**src/rtl/adc_sample_capture.sv**
```systemverilog
// Timer-triggered serial ADC front end: deserializes each conversion into a 16-bit sign-magnitude sample.
// Define CLIP_EN to clamp the shifted magnitude to CLIP_MAG[14:0].
module adc_sample_capture #(
  parameter int          ADC_BITS      = 12,
  parameter int          CLK_DIV       = 4,
  parameter int          CONV_CYCLES   = 2,
  parameter int          SAMPLE_PERIOD = 256,
  parameter int          OUT_SHIFT     = 3,
  parameter logic [15:0] CLIP_MAG      = 16'h3000
) (
  input  logic        clk,
  input  logic        rst,
  input  logic        enable,
  input  logic        adc_sdo,
  output logic        adc_cs_n,
  output logic        adc_sclk,
  output logic [15:0] x,
  output logic        x_valid,
  output logic        busy,
  output logic        overrun
);

  localparam int TW = (SAMPLE_PERIOD > 1) ? $clog2(SAMPLE_PERIOD) : 1;
  localparam int CW = (CONV_CYCLES > 1) ? $clog2(CONV_CYCLES) : 1;
  localparam int DW = (CLK_DIV > 1) ? $clog2(CLK_DIV) : 1;
  localparam int PW = $clog2(2 * ADC_BITS);
  localparam logic [ADC_BITS:0] HALF = {1'b0, 1'b1, {(ADC_BITS-1){1'b0}}};

`ifdef CLIP_EN
  localparam logic CLAMP_ON = 1'b1;
`else
  localparam logic CLAMP_ON = 1'b0;
`endif

  typedef enum logic [1:0] {IDLE, CONV, SHIFT, UPDATE} state_t;

  state_t              state_r, state_s;
  logic [TW-1:0]       timer_r;
  logic                trig_r;
  logic [CW-1:0]       conv_cnt_r;
  logic [DW-1:0]       div_cnt_r;
  logic [PW-1:0]       ph_cnt_r;
  logic [ADC_BITS-1:0] shift_r;
  logic                cs_n_r, sclk_r, busy_r, overrun_r, x_valid_r;
  logic [15:0]         x_r;
  logic                conv_end_s, div_end_s, ph_end_s;

  // Offset-binary code to sign-magnitude; codes below mid-scale are strictly negative, so no -0.
  function automatic logic [15:0] to_sign_mag(input logic [ADC_BITS-1:0] code);
    logic [ADC_BITS:0] mag;
    logic [14:0]       mag_sh;
    logic              neg;
    neg = ~code[ADC_BITS-1];
    if (code[ADC_BITS-1]) begin
      mag = {2'b00, code[ADC_BITS-2:0]};
    end else begin
      mag = HALF - {1'b0, code};
    end
    mag_sh = {{(14-ADC_BITS){1'b0}}, mag} << OUT_SHIFT;
    if (CLAMP_ON && (mag_sh > CLIP_MAG[14:0])) begin
      mag_sh = CLIP_MAG[14:0];
    end
    return {neg, mag_sh};
  endfunction

  // Sample-rate timer; the wrap is registered as the conversion trigger.
  always_ff @(posedge clk) begin
    if (rst || !enable) begin
      timer_r <= '0;
      trig_r  <= 1'b0;
    end else if (timer_r == TW'(SAMPLE_PERIOD - 1)) begin
      timer_r <= '0;
      trig_r  <= 1'b1;
    end else begin
      timer_r <= timer_r + TW'(1);
      trig_r  <= 1'b0;
    end
  end

  // FSM state register.
  always_ff @(posedge clk) begin
    if (rst) begin
      state_r <= IDLE;
    end else begin
      state_r <= state_s;
    end
  end

  // FSM next-state decode.
  always_comb begin
    state_s    = state_r;
    conv_end_s = (conv_cnt_r == CW'(CONV_CYCLES - 1));
    div_end_s  = (div_cnt_r == DW'(CLK_DIV - 1));
    ph_end_s   = (ph_cnt_r == PW'(2 * ADC_BITS - 1));
    case (state_r)
      IDLE:    if (trig_r) state_s = CONV; else state_s = IDLE;
      CONV:    if (conv_end_s) state_s = SHIFT; else state_s = CONV;
      SHIFT:   if (div_end_s && ph_end_s) state_s = UPDATE; else state_s = SHIFT;
      UPDATE:  state_s = IDLE;
      default: state_s = IDLE;
    endcase
  end

  // Serial interface timing, deserializer and output registers.
  always_ff @(posedge clk) begin
    if (rst) begin
      conv_cnt_r <= '0;
      div_cnt_r  <= '0;
      ph_cnt_r   <= '0;
      shift_r    <= '0;
      cs_n_r     <= 1'b1;
      sclk_r     <= 1'b0;
      busy_r     <= 1'b0;
      overrun_r  <= 1'b0;
      x_valid_r  <= 1'b0;
      x_r        <= 16'h0000;
    end else begin
      cs_n_r    <= ~((state_s == CONV) || (state_s == SHIFT));
      busy_r    <= (state_s != IDLE);
      overrun_r <= trig_r && (state_r != IDLE);
      x_valid_r <= 1'b0;
      case (state_r)
        CONV: begin
          conv_cnt_r <= conv_end_s ? '0 : conv_cnt_r + CW'(1);
        end
        SHIFT: begin
          if (div_end_s) begin
            div_cnt_r <= '0;
            sclk_r    <= ~sclk_r;
            ph_cnt_r  <= ph_end_s ? '0 : ph_cnt_r + PW'(1);
            // The edge that raises sclk captures the bit the ADC set up on the previous fall.
            if (!sclk_r) begin
              shift_r <= {shift_r[ADC_BITS-2:0], adc_sdo};
            end
          end else begin
            div_cnt_r <= div_cnt_r + DW'(1);
          end
        end
        UPDATE: begin
          x_r       <= to_sign_mag(shift_r);
          x_valid_r <= 1'b1;
        end
        default: begin
          conv_cnt_r <= '0;
          div_cnt_r  <= '0;
          ph_cnt_r   <= '0;
          sclk_r     <= 1'b0;
        end
      endcase
    end
  end

  assign adc_cs_n = cs_n_r;
  assign adc_sclk = sclk_r;
  assign x        = x_r;
  assign x_valid  = x_valid_r;
  assign busy     = busy_r;
  assign overrun  = overrun_r;

endmodule

```
**config.mk**
```make
export PLATFORM = ihp-sg13g2
export DESIGN_NAME = adc_sample_capture
export DESIGN_NICKNAME = d
export VERILOG_FILES = /design/src/rtl/adc_sample_capture.sv
export SDC_FILE = /design/constraint.sdc
export NUM_CORES = 1
export LEC_CHECK = 0
export BUFFER_PORTS_ARGS = -buffer_cell sg13g2_buf_2
export CAP_MARGIN = 30
export CORE_MARGIN = 25
export CORE_UTILIZATION = 60
export CTS_CLUSTER_SIZE = 4
export DETAILED_ROUTE_END_ITERATION = 16
export MAX_ROUTING_LAYER = Metal4
export PLACE_DENSITY = 0.81
export SKIP_CTS_REPAIR_TIMING = 1
export SYNTH_ARGS = -nofsm -noshare
export SYNTH_HDL_FRONTEND = slang
export SYNTH_SLANG_ARGS = --single-unit
```
**constraint.sdc**
```tcl
create_clock -name clk -period 2.2 [get_ports clk]
set_input_delay 0.11 -clock clk [delete_from_list [all_inputs] [get_ports clk]]
set_output_delay 0.11 -clock clk [all_outputs]
set_load 0.02 [all_outputs]
```
Word-level counts from Yosys, hierarchy flattened
Index checks and enable logic that the tools add are counted.
{"block": "totals", "in_bits": 4, "word_cells": 60, "ff_bits": 49}
{"block": "op_classes", "bitwise_logic": 4, "eq_ne": 9, "n_addsub": 5, "mux": 16, "n_reduce_logical": 13}
{"op": "two-way mux 12 bit", "count": 1}
{"op": "subtractor 12 bit, first input constant", "count": 1}
{"op": "two-way mux 5 bit", "count": 2}
{"op": "case mux 5 bit (2 select lines)", "count": 1}
{"op": "adder 8 x 1 -> 8 bit, second input constant", "count": 1}
{"op": "== test 2 bit, second input constant", "count": 4}
{"op": "== test 8 bit, second input constant", "count": 1}
{"op": "case mux 2 bit (4 select lines)", "count": 1}
{"op": "two-way mux 1 bit", "count": 6}
{"op": "OR reduction 2 bit", "count": 3}
{"op": "adder 5 x 1 -> 5 bit, second input constant", "count": 1}
{"op": "== test 5 bit, second input constant", "count": 1}
{"op": "== test 2 x 1 -> 1 bit, second input constant", "count": 2}
{"op": "two-way mux 2 bit", "count": 2}
{"op": "inverter 1 bit", "count": 4}
{"op": "case mux 1 bit (2 select lines)", "count": 2}
{"op": "case mux 2 bit (2 select lines)", "count": 1}
{"op": "nonzero test 2 bit", "count": 2}
{"op": "AND reduction 3 bit", "count": 1}
{"op": "adder 2 x 1 -> 2 bit, second input constant", "count": 1}
{"op": "logical AND 1 bit", "count": 2}
{"op": "zero test 2 bit", "count": 1}
{"op": "logical OR 1 bit", "count": 2}
{"op": "inequality test 2 bit, second input constant", "count": 1}
{"op": "3 further kinds", "count": 3}

Depth between registers and ports, before layout
Gate-level depths: netlist of the first run.
{"block": "logic_depth", "depth_word": 7, "mapped_depth": 6, "mapped_depth_nobuf": 4}

Worst setup path before layout of the first run
Ideal clock, no wire load.
{"block": "synth_timing", "kind": "register to register", "startpoint": "register shift_r[0]", "endpoint": "register x_r[12] (netlist: x[12])", "setup_ns": 0.127, "path_buffers": 0, "arrival_ns": 0.810, "path_stages_with_launch": 5, "setup_slack_ns": 1.263, "path_cell_list": "dfrbpq_1 nor4_2 nand3b_1 mux2_1 nand3b_1"}
{"block": "synth_via", "elab_chain_len": 2}
{"item": "start: declaration", "line_no": "43", "text": "logic [ADC_BITS-1:0] shift_r;"}
{"item": "start signal: assignment", "line_no": "133", "text": "shift_r <= {shift_r[ADC_BITS-2:0], adc_sdo};"}
{"item": "subtractor 12 bit", "line_no": "57", "text": "mag = HALF - {1'b0, code};"}
{"item": "two-way mux 12 bit", "line_no": "54", "text": "if (code[ADC_BITS-1]) begin"}
{"item": "end signal: assignment", "line_no": "140", "text": "x_r <= to_sign_mag(shift_r);"}
{"item": "end: declaration", "line_no": "45", "text": "logic [15:0] x_r;"}
Every way passes these cells.
A chain may end at the register's enable or synchronous reset.

Worst setup path in the final report of the first run
{"block": "layout_timing", "startpoint": "register state_r[1]", "endpoint": "register shift_r[2]"}
{"block": "layout_via", "elab_chain_len": 2}
{"item": "start: declaration", "line_no": "37", "text": "state_t state_r, state_s;"}
{"item": "start signal: assignment", "line_no": "85", "text": "state_r <= state_s;"}
{"item": "== test 2 bit", "line_no": "122", "text": "case (state_r)"}
{"item": "AND reduction 3 bit (no line)"}
Every way passes these cells.

==> summary by stage, run 1 <==
Status
The run finished with clean final reports.

Global route
The initial antenna violation count is 0. The first-pass GRT wire length is between 10000 and 15000 µm. The maximum number of pins on one net before global-route repair is 9. The number of global-route vias before repair is between 1500 and 2000. The total congestion overflow after global routing is 0.

The global-route usage over all layers is 0.0761.

Logic synthesis
The mapped netlist covers between 4000 and 5000 µm². For this run, the number of Yosys warnings is 1. In this run, synthesis produced a sequential element count of 49. The synthesized instance count is 265. The distinct cell type count after synthesis is 34.

The register area share after synthesis is 0.535. The average size of a mapped cell is 16.9 µm².

Floorplanning
The floorplan die area is approximately 19000 µm². The initial utilization of the core area, before any placement, comes to 0.627. In this run the count of I/O pins placed on the die edge is 25. The floorplan row count is 22. The die boundary height is between 100 and 150 µm. The number of well taps is 0.

The die outline width is roughly 140 µm. The region available for standard cell placement spans between 7000 and 8000 µm².

Critical path
The launch instance of the worst register-to-register path is state_r[1]. The critical path capture point type is a flop. Along the worst path, the maximum fanout reaches 8.

The capture instance of the worst register-to-register path is shift_r[2]. The critical path is of the reg -> reg type. In this run the worst setup path terminates at shift_r[2]. Tracing the worst setup path back leads to its startpoint at state_r[1].

The worst setup path is launched from a flop. For the worst setup path, the data required time is ~2300 ps. The arrival time of data at the critical path endpoint is around 1500 ps. The worst reg2reg path depth is 7. In this run the register-to-register setup slack is a little over 800 ps.

Timing
Setup violations remaining at the end of the flow were counted as 0. The number of slew-limit violations in the final report is 0. The final total negative setup slack is 0 ps. The clock period could shrink to around 1400 ps. The fmax is ~720 MHz. The normalized max-slew margin is 0.895. The period utilization is 0.631. Setup repair after global routing left no endpoint under its margin. For the final database, setup skew stands at 3.50 ps.

The pin slew with the least headroom to its limit is between 200 and 300 ps. The final count of hold timing violations was 0. The number of max-fanout violations in the final report was 0.

Drt
After detailed routing, the number of remaining DRC violations is 0. Once detail routing completed, the nets flagged for antenna violations numbered 0. Detailed routing inserted a total of 1965 vias. After detailed routing, the total wire length is roughly 7100 µm. Using the TritonRoute via totals, the vias-per-cell ratio works out to about 5.6. After detailed routing, the average wire length per cell comes to 20.2 µm.

The number of search-and-repair iterations in the first detailed-routing pass is 4. After the first detailed-routing iteration, the DRC count stood at 80.

Place
The placed wire-length estimate is roughly 5600 µm. The routability-driven placement congestion ratio is slightly below 0.6. The quantity of I/O buffers inserted on ports is 21.

Cells and area
The library cells used most frequently in the layout, excluding fill and tap cells, are 49 x sg13g2_dfrbpq_1, 49 x sg13g2_tiehi, 31 x sg13g2_a21oi_1. The total inserted antenna cells is 0. Of the cells placed in the final design, the portion with a size suffix greater than 1 is 0.0969.

The relative area change from synthesis to final layout is 14.7%. In the final design database the tool counted 350 nets.

Hold path
The worst hold path was traced through 2 stages. The classification of the worst-slack hold path is in -> reg.

Clock network
For the worst-skew pair, the clock arrives at the later sink with an insertion delay of 230 ps. The clock-pin transition on the worst setup and hold timing paths is around 50 ps. The number of sinks on the clock net is 49. The TritonCTS buffer count is 9. The H-tree depth is 3. The maximum buffer depth of the clock tree is 2.

The clock root buffer master is sg13g2_buf_4. TritonCTS built the clock tree.

Flow run
Across the run, the number of max-cap violations was 0.

Power and ir drop
The total power divided by cell area is slightly above 300 nW/µm². The static power due to leakage is 145 nW. IR analysis of the VDD net gives a maximum drop of roughly 4.3 mV. The completed layout was analyzed and its total power is approximately 1.6 mW.
[worst max-delay path: stages, from the launching register on]
cell and delay, ps:
sg13g2_dfrbpq_1 210, sg13g2_buf_1 160, sg13g2_nand2b_2 150, sg13g2_nor3_2 230, sg13g2_buf_1 180, sg13g2_buf_1 160
sg13g2_nand2b_1 100, sg13g2_a21oi_1 70
[Yosys cell counts]
library cell / n / share of area
sg13g2_or4_1: 3 / 0.0097
sg13g2_nand3b_1: 5 / 0.014
sg13g2_nand2_1: 27 / 0.044
sg13g2_nor2_1: 22 / 0.036
sg13g2_buf_8: 2 / 0.011
sg13g2_mux2_1: 4 / 0.016
sg13g2_a22oi_1: 2 / 0.0048
sg13g2_and3_1: 4 / 0.011
sg13g2_a21oi_1: 31 / 0.063
sg13g2_tielo: 1 / 0.0016
sg13g2_nand2b_2: 1 / 0.0032
sg13g2_nor2b_1: 3 / 0.0061
sg13g2_nor4_2: 1 / 0.0049
sg13g2_a21o_1: 1 / 0.0028
sg13g2_and2_1: 3 / 0.0061
sg13g2_inv_1: 6 / 0.0073
sg13g2_o21ai_1: 13 / 0.026
sg13g2_tiehi: 1 / 0.0016
sg13g2_xor2_1: 6 / 0.019
sg13g2_and4_1: 1 / 0.0032
sg13g2_buf_1: 8 / 0.013
sg13g2_nor4_1: 3 / 0.0073
sg13g2_or3_1: 1 / 0.0028
sg13g2_or2_1: 2 / 0.0040
sg13g2_dfrbpq_1: 49 / 0.54
sg13g2_nor3_2: 1 / 0.0036
sg13g2_buf_4: 2 / 0.0065
sg13g2_mux2_2: 1 / 0.0045
sg13g2_nand2b_1: 19 / 0.038
sg13g2_nand3_1: 17 / 0.034
sg13g2_xnor2_1: 5 / 0.016
sg13g2_nand4_1: 5 / 0.012
sg13g2_nor3_1: 10 / 0.020
sg13g2_buf_2: 5 / 0.010
[flip-flops by register name, summed over array words and instances (netlist names)]
signal,flops
ph_cnt_r,5
shift_r,12
x,13
div_cnt_r,2
state_r,2
timer_r,8
busy,1
adc_cs_n,1
overrun,1
trig_r,1
x_valid,1
adc_sclk,1
conv_cnt_r,1
[stage by stage]
step	cell area, µm²	setup WS (ps)	utilization	hold slack, ps	cells
5_1_grt	5140	642	0.720	37.9	351
6_report	5140	811	0.720	42.4	351
2_1_floorplan	4850	1260	-	216	315
3_5_place_dp	4970	844	0.696	286	335
3_3_place_gp	4970	916	0.696	284	335
4_1_cts	5140	827	0.720	39.0	351
[routing by layer]
metal / track usage / up-vias / part of all wire / wire, µm
Metal1: - / 1057 / - / -
Metal3: 0.0858 / 30 / 0.44 / 3120
Metal5: - / - / 0 / 0
Metal2: 0.140 / 878 / 0.54 / 3830
Metal4: 0 / 0 / 0.017 / 123
[kinds of logic (layout without fill, tap and decap cells)]
| kind of cell | after synthesis | in the layout | share of synthesized area |
|---|---|---|---|
| DFF | 49 | 49 | 0.535 |
| and+or+nand+nor | 128 | 128 | 0.261 |
| xor gates and xnor gates | 11 | 11 | 0.0356 |
| AOI/OAI and AO/OA | 47 | 47 | 0.0967 |
| buffers and inverters | 23 | 59 | 0.0474 |
| muxes | 5 | 5 | 0.0206 |
| other | 2 | 52 | 0.00324 |
[report_power, final]
part | internal [mW] | switching [mW]
sequential | 1.20 | 0.00129
clock | 0.160 | 0.197
combinational | 0.00435 | 0.0231
total | 1.36 | 0.222
[cell type report]
class / count / area (µm²)
clock buffer: 9 / 131
multi-input combinational: 191 / 1860
clock inverter: 7 / 38.1
inverter: 6 / 32.7
timing repair buffer: 37 / 307
tie: 52 / 377
fill: 347 / 2000
sequential: 49 / 2400
[worst min-delay path by stage]
| stage | from | end | slack, ps |
|---|---|---|---|
| finish | rst | x[3] | 40 |
| CTS | rst | x[3] | 40 |
| global placement | adc_sdo | shift_r[0] | 280 |
| detailed placement | rst | x[3] | 290 |
| floorplan | adc_sdo | shift_r[0] | 220 |
| global route | adc_sdo | shift_r[0] | 40 |
Power figures use the tool's default switching activity.
==> inputs of run 2 (changes only) <==
ABC_AREA = 1   (was unset)
CORE_UTILIZATION = 57   (was 60)
PLACE_DENSITY = 0.79   (was 0.81)
clock period = 1.3 ns   (was 2.2 ns; I/O delays follow)
==> run 2 against run 1 <==
Critical endpoint is now timer_r[7]. Combinational power increased by 76%. Cell count decreased by 5.7%. Via count decreased by 14%. Sequential power increased by 69%. Critical path depth increased by 5. Largest power group unchanged. First-iteration DRC count increased by 25%.
==> summary by stage, run 2 <==
Critical path
The setup path with the least slack is of type reg -> reg. The gate family responsible for the most delay along the worst path is simple AND/OR/NAND/NOR gates. The worst setup path is captured at a flop. The count of buffering cells on the critical path with inverters included is 4. The delay contributed by the slowest stage of the critical path is approximately 200 ps. In this run the worst path has a maximum fanout of 6. The slack of the worst reg-to-reg path is approximately 180 ps. On the critical path, the stage with the largest delay is an instance of sg13g2_dfrbpq_1.

The nature of the critical path startpoint is a flop. Walking the worst path, the cells encountered are nand2_1 -> inv_1 -> nand2_1 -> inv_1 -> nand2_1 -> inv_1 -> nand2_1 -> nor2b_2 -> nand2_2 -> inv_1 -> a21o_2 -> a21oi_1. The arrival time of data at the critical path endpoint is roughly 1200 ps. The critical path data required time is between 1000 and 1500 ps.

Drt
The count of antenna-violating nets left after detailed routing is 0. The detailed-route DRC error count is 0. Before antenna repair, the detailed router went through 4 iterations. The per-cell via count in the routed design is 5.11.

The wire length per cell after detailed routing is ~18 µm. The first routing iteration left 100 violations. The final route contains approximately 1700 vias. For this block, the routed nets add up to about 6000 µm of wire.

Place
The instance count after placement with tap cells included is 312. The routability-driven placement congestion ratio is between 0.6 and 0.7. Timing analysis after detailed placement gives a worst setup slack of about 130 ps.

The quantity of I/O buffers inserted on ports is 21. Detailed placement finished with a half-perimeter wire length of about 4600 µm.

Logic synthesis
The synthesized design spends more area on one cell type than any other, namely sg13g2_dfrbpq_1. The flip-flop cell with the highest count after synthesis is sg13g2_dfrbpq_1. In this run the mean area of a mapped cell was between 15 and 20 µm². The register area share after synthesis is 0.598.

The synthesized instance count is approximately 240. The distinct cell type count after synthesis is 28. Among all cell types in the netlist, the one instantiated most often is sg13g2_dfrbpq_1. The share of synthesized area in the top cell type comes to 0.598. The number of synthesis warnings is 1. Ranked by total cell area, the synthesized netlist is headed by sg13g2_dfrbpq_1 60%, sg13g2_a21oi_1 6.6%, sg13g2_nand2_1 4.9%. In this run, synthesis produced a sequential element count of 49.

Sorting the synthesized cells by how often they occur yields 49 x sg13g2_dfrbpq_1, 29 x sg13g2_a21oi_1, 27 x sg13g2_inv_1, 27 x sg13g2_nand2_1, 21 x sg13g2_nor2_1. The synthesized netlist occupies a cell area of ~4000 µm².

Floorplanning
The die boundary height is approximately 130 µm. In this run the count of I/O pins placed on the die edge is 25. The die covers 17900 µm².

The floorplan row count is 21. The die outline width is about 130 µm. The core region area is 6590 µm². The initial standard-cell utilization of the core is 0.609.

The number of well taps is 0.

Cells and area
Compared with the post-synthesis result, the final layout area differs by 19.5%. In the layout the commonest cells are 49 x sg13g2_dfrbpq_1, 49 x sg13g2_tiehi, 34 x sg13g2_inv_1. The register with the most flip-flops in the layout has 13 of them.

The final layout contains 330 nets. The number of antenna diodes in the final layout is 0. In the final layout, the share of cells above drive strength 1 is 0.130. Once layout is complete, the cells apart from fillers number 331.

Power and ir drop
The highest ir drop seen on vdd is 5.32 mV. The analysis attributes to cell leakage a power of between 100 and 150 nW. Total power for the finished layout comes to 2.68 mW. The net switching power is between 0.3 and 0.4 mW. The fraction of power spent switching nets is 0.137.

The internal power contribution is 2.31 mW. Of the total power, the clock network draws 0.223. The share of total power dissipated in sequential elements is 0.759. The share of total power dissipated in combinational logic is 0.018. In this run the power density over the cells is about 560 nW/µm².

Clock network
The clock root buffer master is sg13g2_buf_4. The maximum buffer depth of the clock tree is 2. Clock tree synthesis found a total of approximately 50 sinks.

The clock latency at the later pin of the worst-skew pair is 230 ps. Buffers inserted during clock tree synthesis total 9. TritonCTS built the clock tree. The clock-pin transition on the worst setup and hold timing paths is ~50 ps.

The H-tree depth is 3.

Timing
The normalized max-slew margin is 0.931. The minimum hold slack is between 30 and 40 ps. The number of max-fanout violations in the final report is 0.

In the post-route analysis, the smallest setup slack over all paths is 185 ps. The fmax is around 900 MHz. At the pin with the least slew margin, the transition time is between 150 and 200 ps. The final count of hold timing violations is 0. The number of slew-limit violations in the final report is 0. The period utilization is 0.858. The total of endpoints with negative setup slack in the final report is 0. The final critical path time including I/O delays and setup is around 1100 ps.

Setup repair after global routing left no endpoint under its margin. The setup skew after layout is approximately 7.1 ps. For the final routed database, the setup TNS stands at 0 ps.

Flow run
The max-cap check violation count is 0.

Global route
The number of global-route vias before repair was about 1800. The maximum number of pins on one net before global-route repair is 9. The total congestion overflow after global routing is 0. The first-pass GRT wire length is ~10000 µm. The global-route usage over all layers is 0.0702.

The initial antenna violation count came to 0.

Status
The flow ran to the end, and the final reports show no timing, DRC or antenna violations.

Hold path
The classification of the worst-slack hold path is in -> reg.
==> run 2: final timing paths <==
path | startpoint | to | cells past startpoint
hold reg to reg | timer_r[0] | timer_r[0] | 1
hold / removal | adc_sdo | shift_r[0] | 3
setup / recovery | timer_r[0] | timer_r[7] | 12
setup reg to reg | timer_r[0] | timer_r[7] | 12
==> run 2: cell families after synthesis <==
| group | count (synthesis) | share of synthesized area |
|---|---|---|
| DFF | 49 | 0.598 |
| xor gates and xnor gates | 8 | 0.0289 |
| and+or+nand+nor | 77 | 0.160 |
| buffers and inverters | 40 | 0.0615 |
| other | 2 | 0.00362 |
| AOI/OAI and AO/OA | 61 | 0.147 |
==> run 2: layout make-up <==
| class | count | area [µm²] |
|---|---|---|
| clock buffers | 9 | 131 |
| clock inverters | 7 | 38.1 |
| fillers | 299 | 1800 |
| inverters | 30 | 169 |
| multi-input cells | 146 | 1350 |
| flip-flops and latches | 49 | 2400 |
| tie cells | 52 | 377 |
| repair buffers | 38 | 327 |
==> run 2: metal layers <==
layer / wire [µm] / vias up / GRT usage
Metal1: - / 950 / -
Metal2: 3190 / 715 / 0.129
Metal3: 2660 / 27 / 0.0789
Metal4: 126 / 0 / 0
Metal5: 0 / - / -
==> run 2: stage by stage <==
stage	cell area (µm²)	utilization
after CTS	4760	0.722
final	4800	0.727
after global placement	4590	0.697
after global routing	4800	0.727
after floorplan	4370	-
after detailed placement	4590	0.697
==> run 2: tightest hold or removal path, delay by kind of cell <==
| kind | cells | cell delay [ps] |
|---|---|---|
| compound gates | 2 | 110 |
| buf+inv | 1 | 60 |
==> run 2: power groups by stage <==
stage	clock (mW)	combinational, mW	sequential, mW
after CTS	0.620	0.0438	2.03
after global routing	0.675	0.0571	2.03
after global placement	0	0.0434	2.06
final	0.597	0.0484	2.03
after floorplan	0	0.0352	2.06
after detailed placement	0	0.0439	2.06
==> inputs of run 3 (changes only) <==
PLACE_DENSITY = 0.77   (was 0.79)
==> run 3 against run 2 <==
Highest routed layer unchanged. Maximum frequency shrank 6.5%. Sequential share of layout area increased by 0.38 points. Non-clock buffer count down 4. Critical path type unchanged. Clock skew fell by 3.4 ps. Clock-buffer cell count stayed put. Combinational power rose by 1%. First-iteration DRC count shrank 18%. Cell count decreased by 1.2%. Setup slack got worse by 77 ps. Critical path depth decreased by 4. Clock power decreased by 2%.
==> summary by stage, run 3 (synthesis gave the netlist of run 2 again) <==
Status
The run finished with clean final reports.

Floorplanning
For this configuration, the core starts out at a cell density of 0.609. The die outline width is roughly 130 µm. Pin placement for this block handled 25 I/O pins. The floorplan row count is 21.

Measured along the y axis, the die boundary spans approximately 130 µm. The core region area is ~6600 µm². The floorplan die area is around 18000 µm². The number of well taps is 0.

Clock network
The clock latency at the later pin of the worst-skew pair is roughly 230 ps. The TritonCTS buffer count is 9. In this run the clock root is driven by a sg13g2_buf_4. The clock drives 49 sinks. After clock tree synthesis, the clock-pin slew on the worst setup and hold paths is 50 ps.

The maximum buffer depth of the clock tree is 2. In this run the number of H-tree levels came out at 3. The CTS tree is built.

Place
The quantity of I/O buffers inserted on ports is 21. The instance count after placement with tap cells included is slightly above 300. The congestion estimate from routability-driven global placement came to between 0.6 and 0.7.

The wire-length estimate of the detail-placed layout is ~4800 µm.

Timing
The pin slew with the least headroom to its limit is 220 ps. The total of endpoints with negative setup slack in the final report is 0. In the finished design, the share of the clock period the worst path needs comes to 0.917. Hold timing on the final database bottoms out at a slack of about 43 ps. The final count of hold timing violations is 0. The number of slew-limit violations in the final report is 0. The worst pin sits at a relative slew slack of 0.912.

The number of max-fanout violations in the final report came to 0. The fmax is 839 MHz. On the final layout, the worst clock skew is around 3.8 ps.

The final critical path time including I/O delays and setup is 1190 ps.

Cells and area
From synthesis to final layout, the design area changed by 18.6%. The register with the most flip-flops in the layout has 13 of them. The top cell types in the final layout, fill and taps aside, are 49 x sg13g2_dfrbpq_1, 49 x sg13g2_tiehi, 34 x sg13g2_inv_1.

The net count of the finished layout is approximately 330. The repair_antennas step left the layout with diodes totalling 0. The count of non-filler cells in the finished layout is roughly 330. Of the cells placed in the final design, the portion with a size suffix greater than 1 is 0.122.

Critical path
The critical path data required time is 1410 ps. STA classifies the critical path startpoint as a flop. The highest fanout seen on the critical path is 8.

The arrival time of data at the critical path endpoint is approximately 1300 ps. The critical path in this run is classified as reg -> reg. The critical path capture point type is a flop.

Global route
The maximum number of pins on one net before global-route repair is 9. The total congestion overflow after global routing is 0. The number of global-route vias before repair is 1728. The initial antenna violation count is 0. The first global-routing pass estimated around 10000 µm of wire.

For this run, the total global-route usage over all layers was measured as 0.0695.

Power and ir drop
Summed over all cells, the static leakage comes to around 130 nW. After layout, the design draws a total of between 2 and 3 mW. The total power divided by cell area is roughly 560 nW/µm². Across the VDD grid, the largest voltage drop is between 5 and 6 mV.

Hold path
The classification of the worst-slack hold path is in -> reg.

Drt
The detailed-route DRC error count is 0. The detailed router placed 1700 vias in this run. After detailed routing, the average wire length per cell comes to approximately 18 µm.

Dividing the detail-routed via count by the number of cells gives slightly above 5. The final layout contains routed wiring with a total length of between 6000 and 7000 µm. In this run the remaining antenna-violating nets after routing total 0. The number of search-and-repair iterations in the first detailed-routing pass is 4. For this block, the initial DRC count from the detailed router was just over 80.

Flow run
The max-cap check violation count is 0.
[run 3: power breakdown]
group,internal (mW),switching [mW],total [mW]
Combinational,0.0101,0.0389,0.0490
Clock,0.271,0.317,0.588
Sequential,2.03,0.00102,2.03
[run 3: critical path, stage by stage (launching register included)]
cell	delay, ps
sg13g2_dfrbpq_1	250
sg13g2_inv_1	60
sg13g2_nor2_2	100
sg13g2_inv_1	60
sg13g2_nor2_1	110
sg13g2_nand2b_1	150
sg13g2_buf_1	170
sg13g2_o21ai_1	120
sg13g2_a21oi_1	60
[run 3: path summary, 6_finish.rpt]
check	slack [ps]	from	depth (start not counted)	to
worst min register to register	270	timer_r[0]	1	timer_r[0]
worst min-delay path	40	enable	3	trig_r
worst max register to register	110	state_r[1]	8	shift_r[8]
worst max-delay path	110	state_r[1]	8	shift_r[8]
[run 3: area by class of cell]
cell class / count / area [µm²]
clock buffer: 9 / 131
clock inverter: 7 / 38.1
timing repair buffer: 34 / 294
fill: 310 / 1830
multi-input combinational: 146 / 1350
inverter: 30 / 169
sequential: 49 / 2400
tie: 52 / 377
[run 3: metrics by stage]
stage	cell area, µm²	TNS (ps)	worst slack, ps	utilization
floorplan	4370	0	275	-
global placement	4570	0	172	0.693
detailed placement	4570	0	139	0.693
CTS	4740	0	123	0.718
global route	4760	-13.2	-5.65	0.722
finish	4760	0	108	0.722
[run 3: metal layers]
metal	up-vias	GRT usage	wire (µm)
Metal1	944	-	-
Metal2	731	0.126	3170
Metal4	0	0	88
Metal3	25	0.0799	2780
Metal5	-	-	0
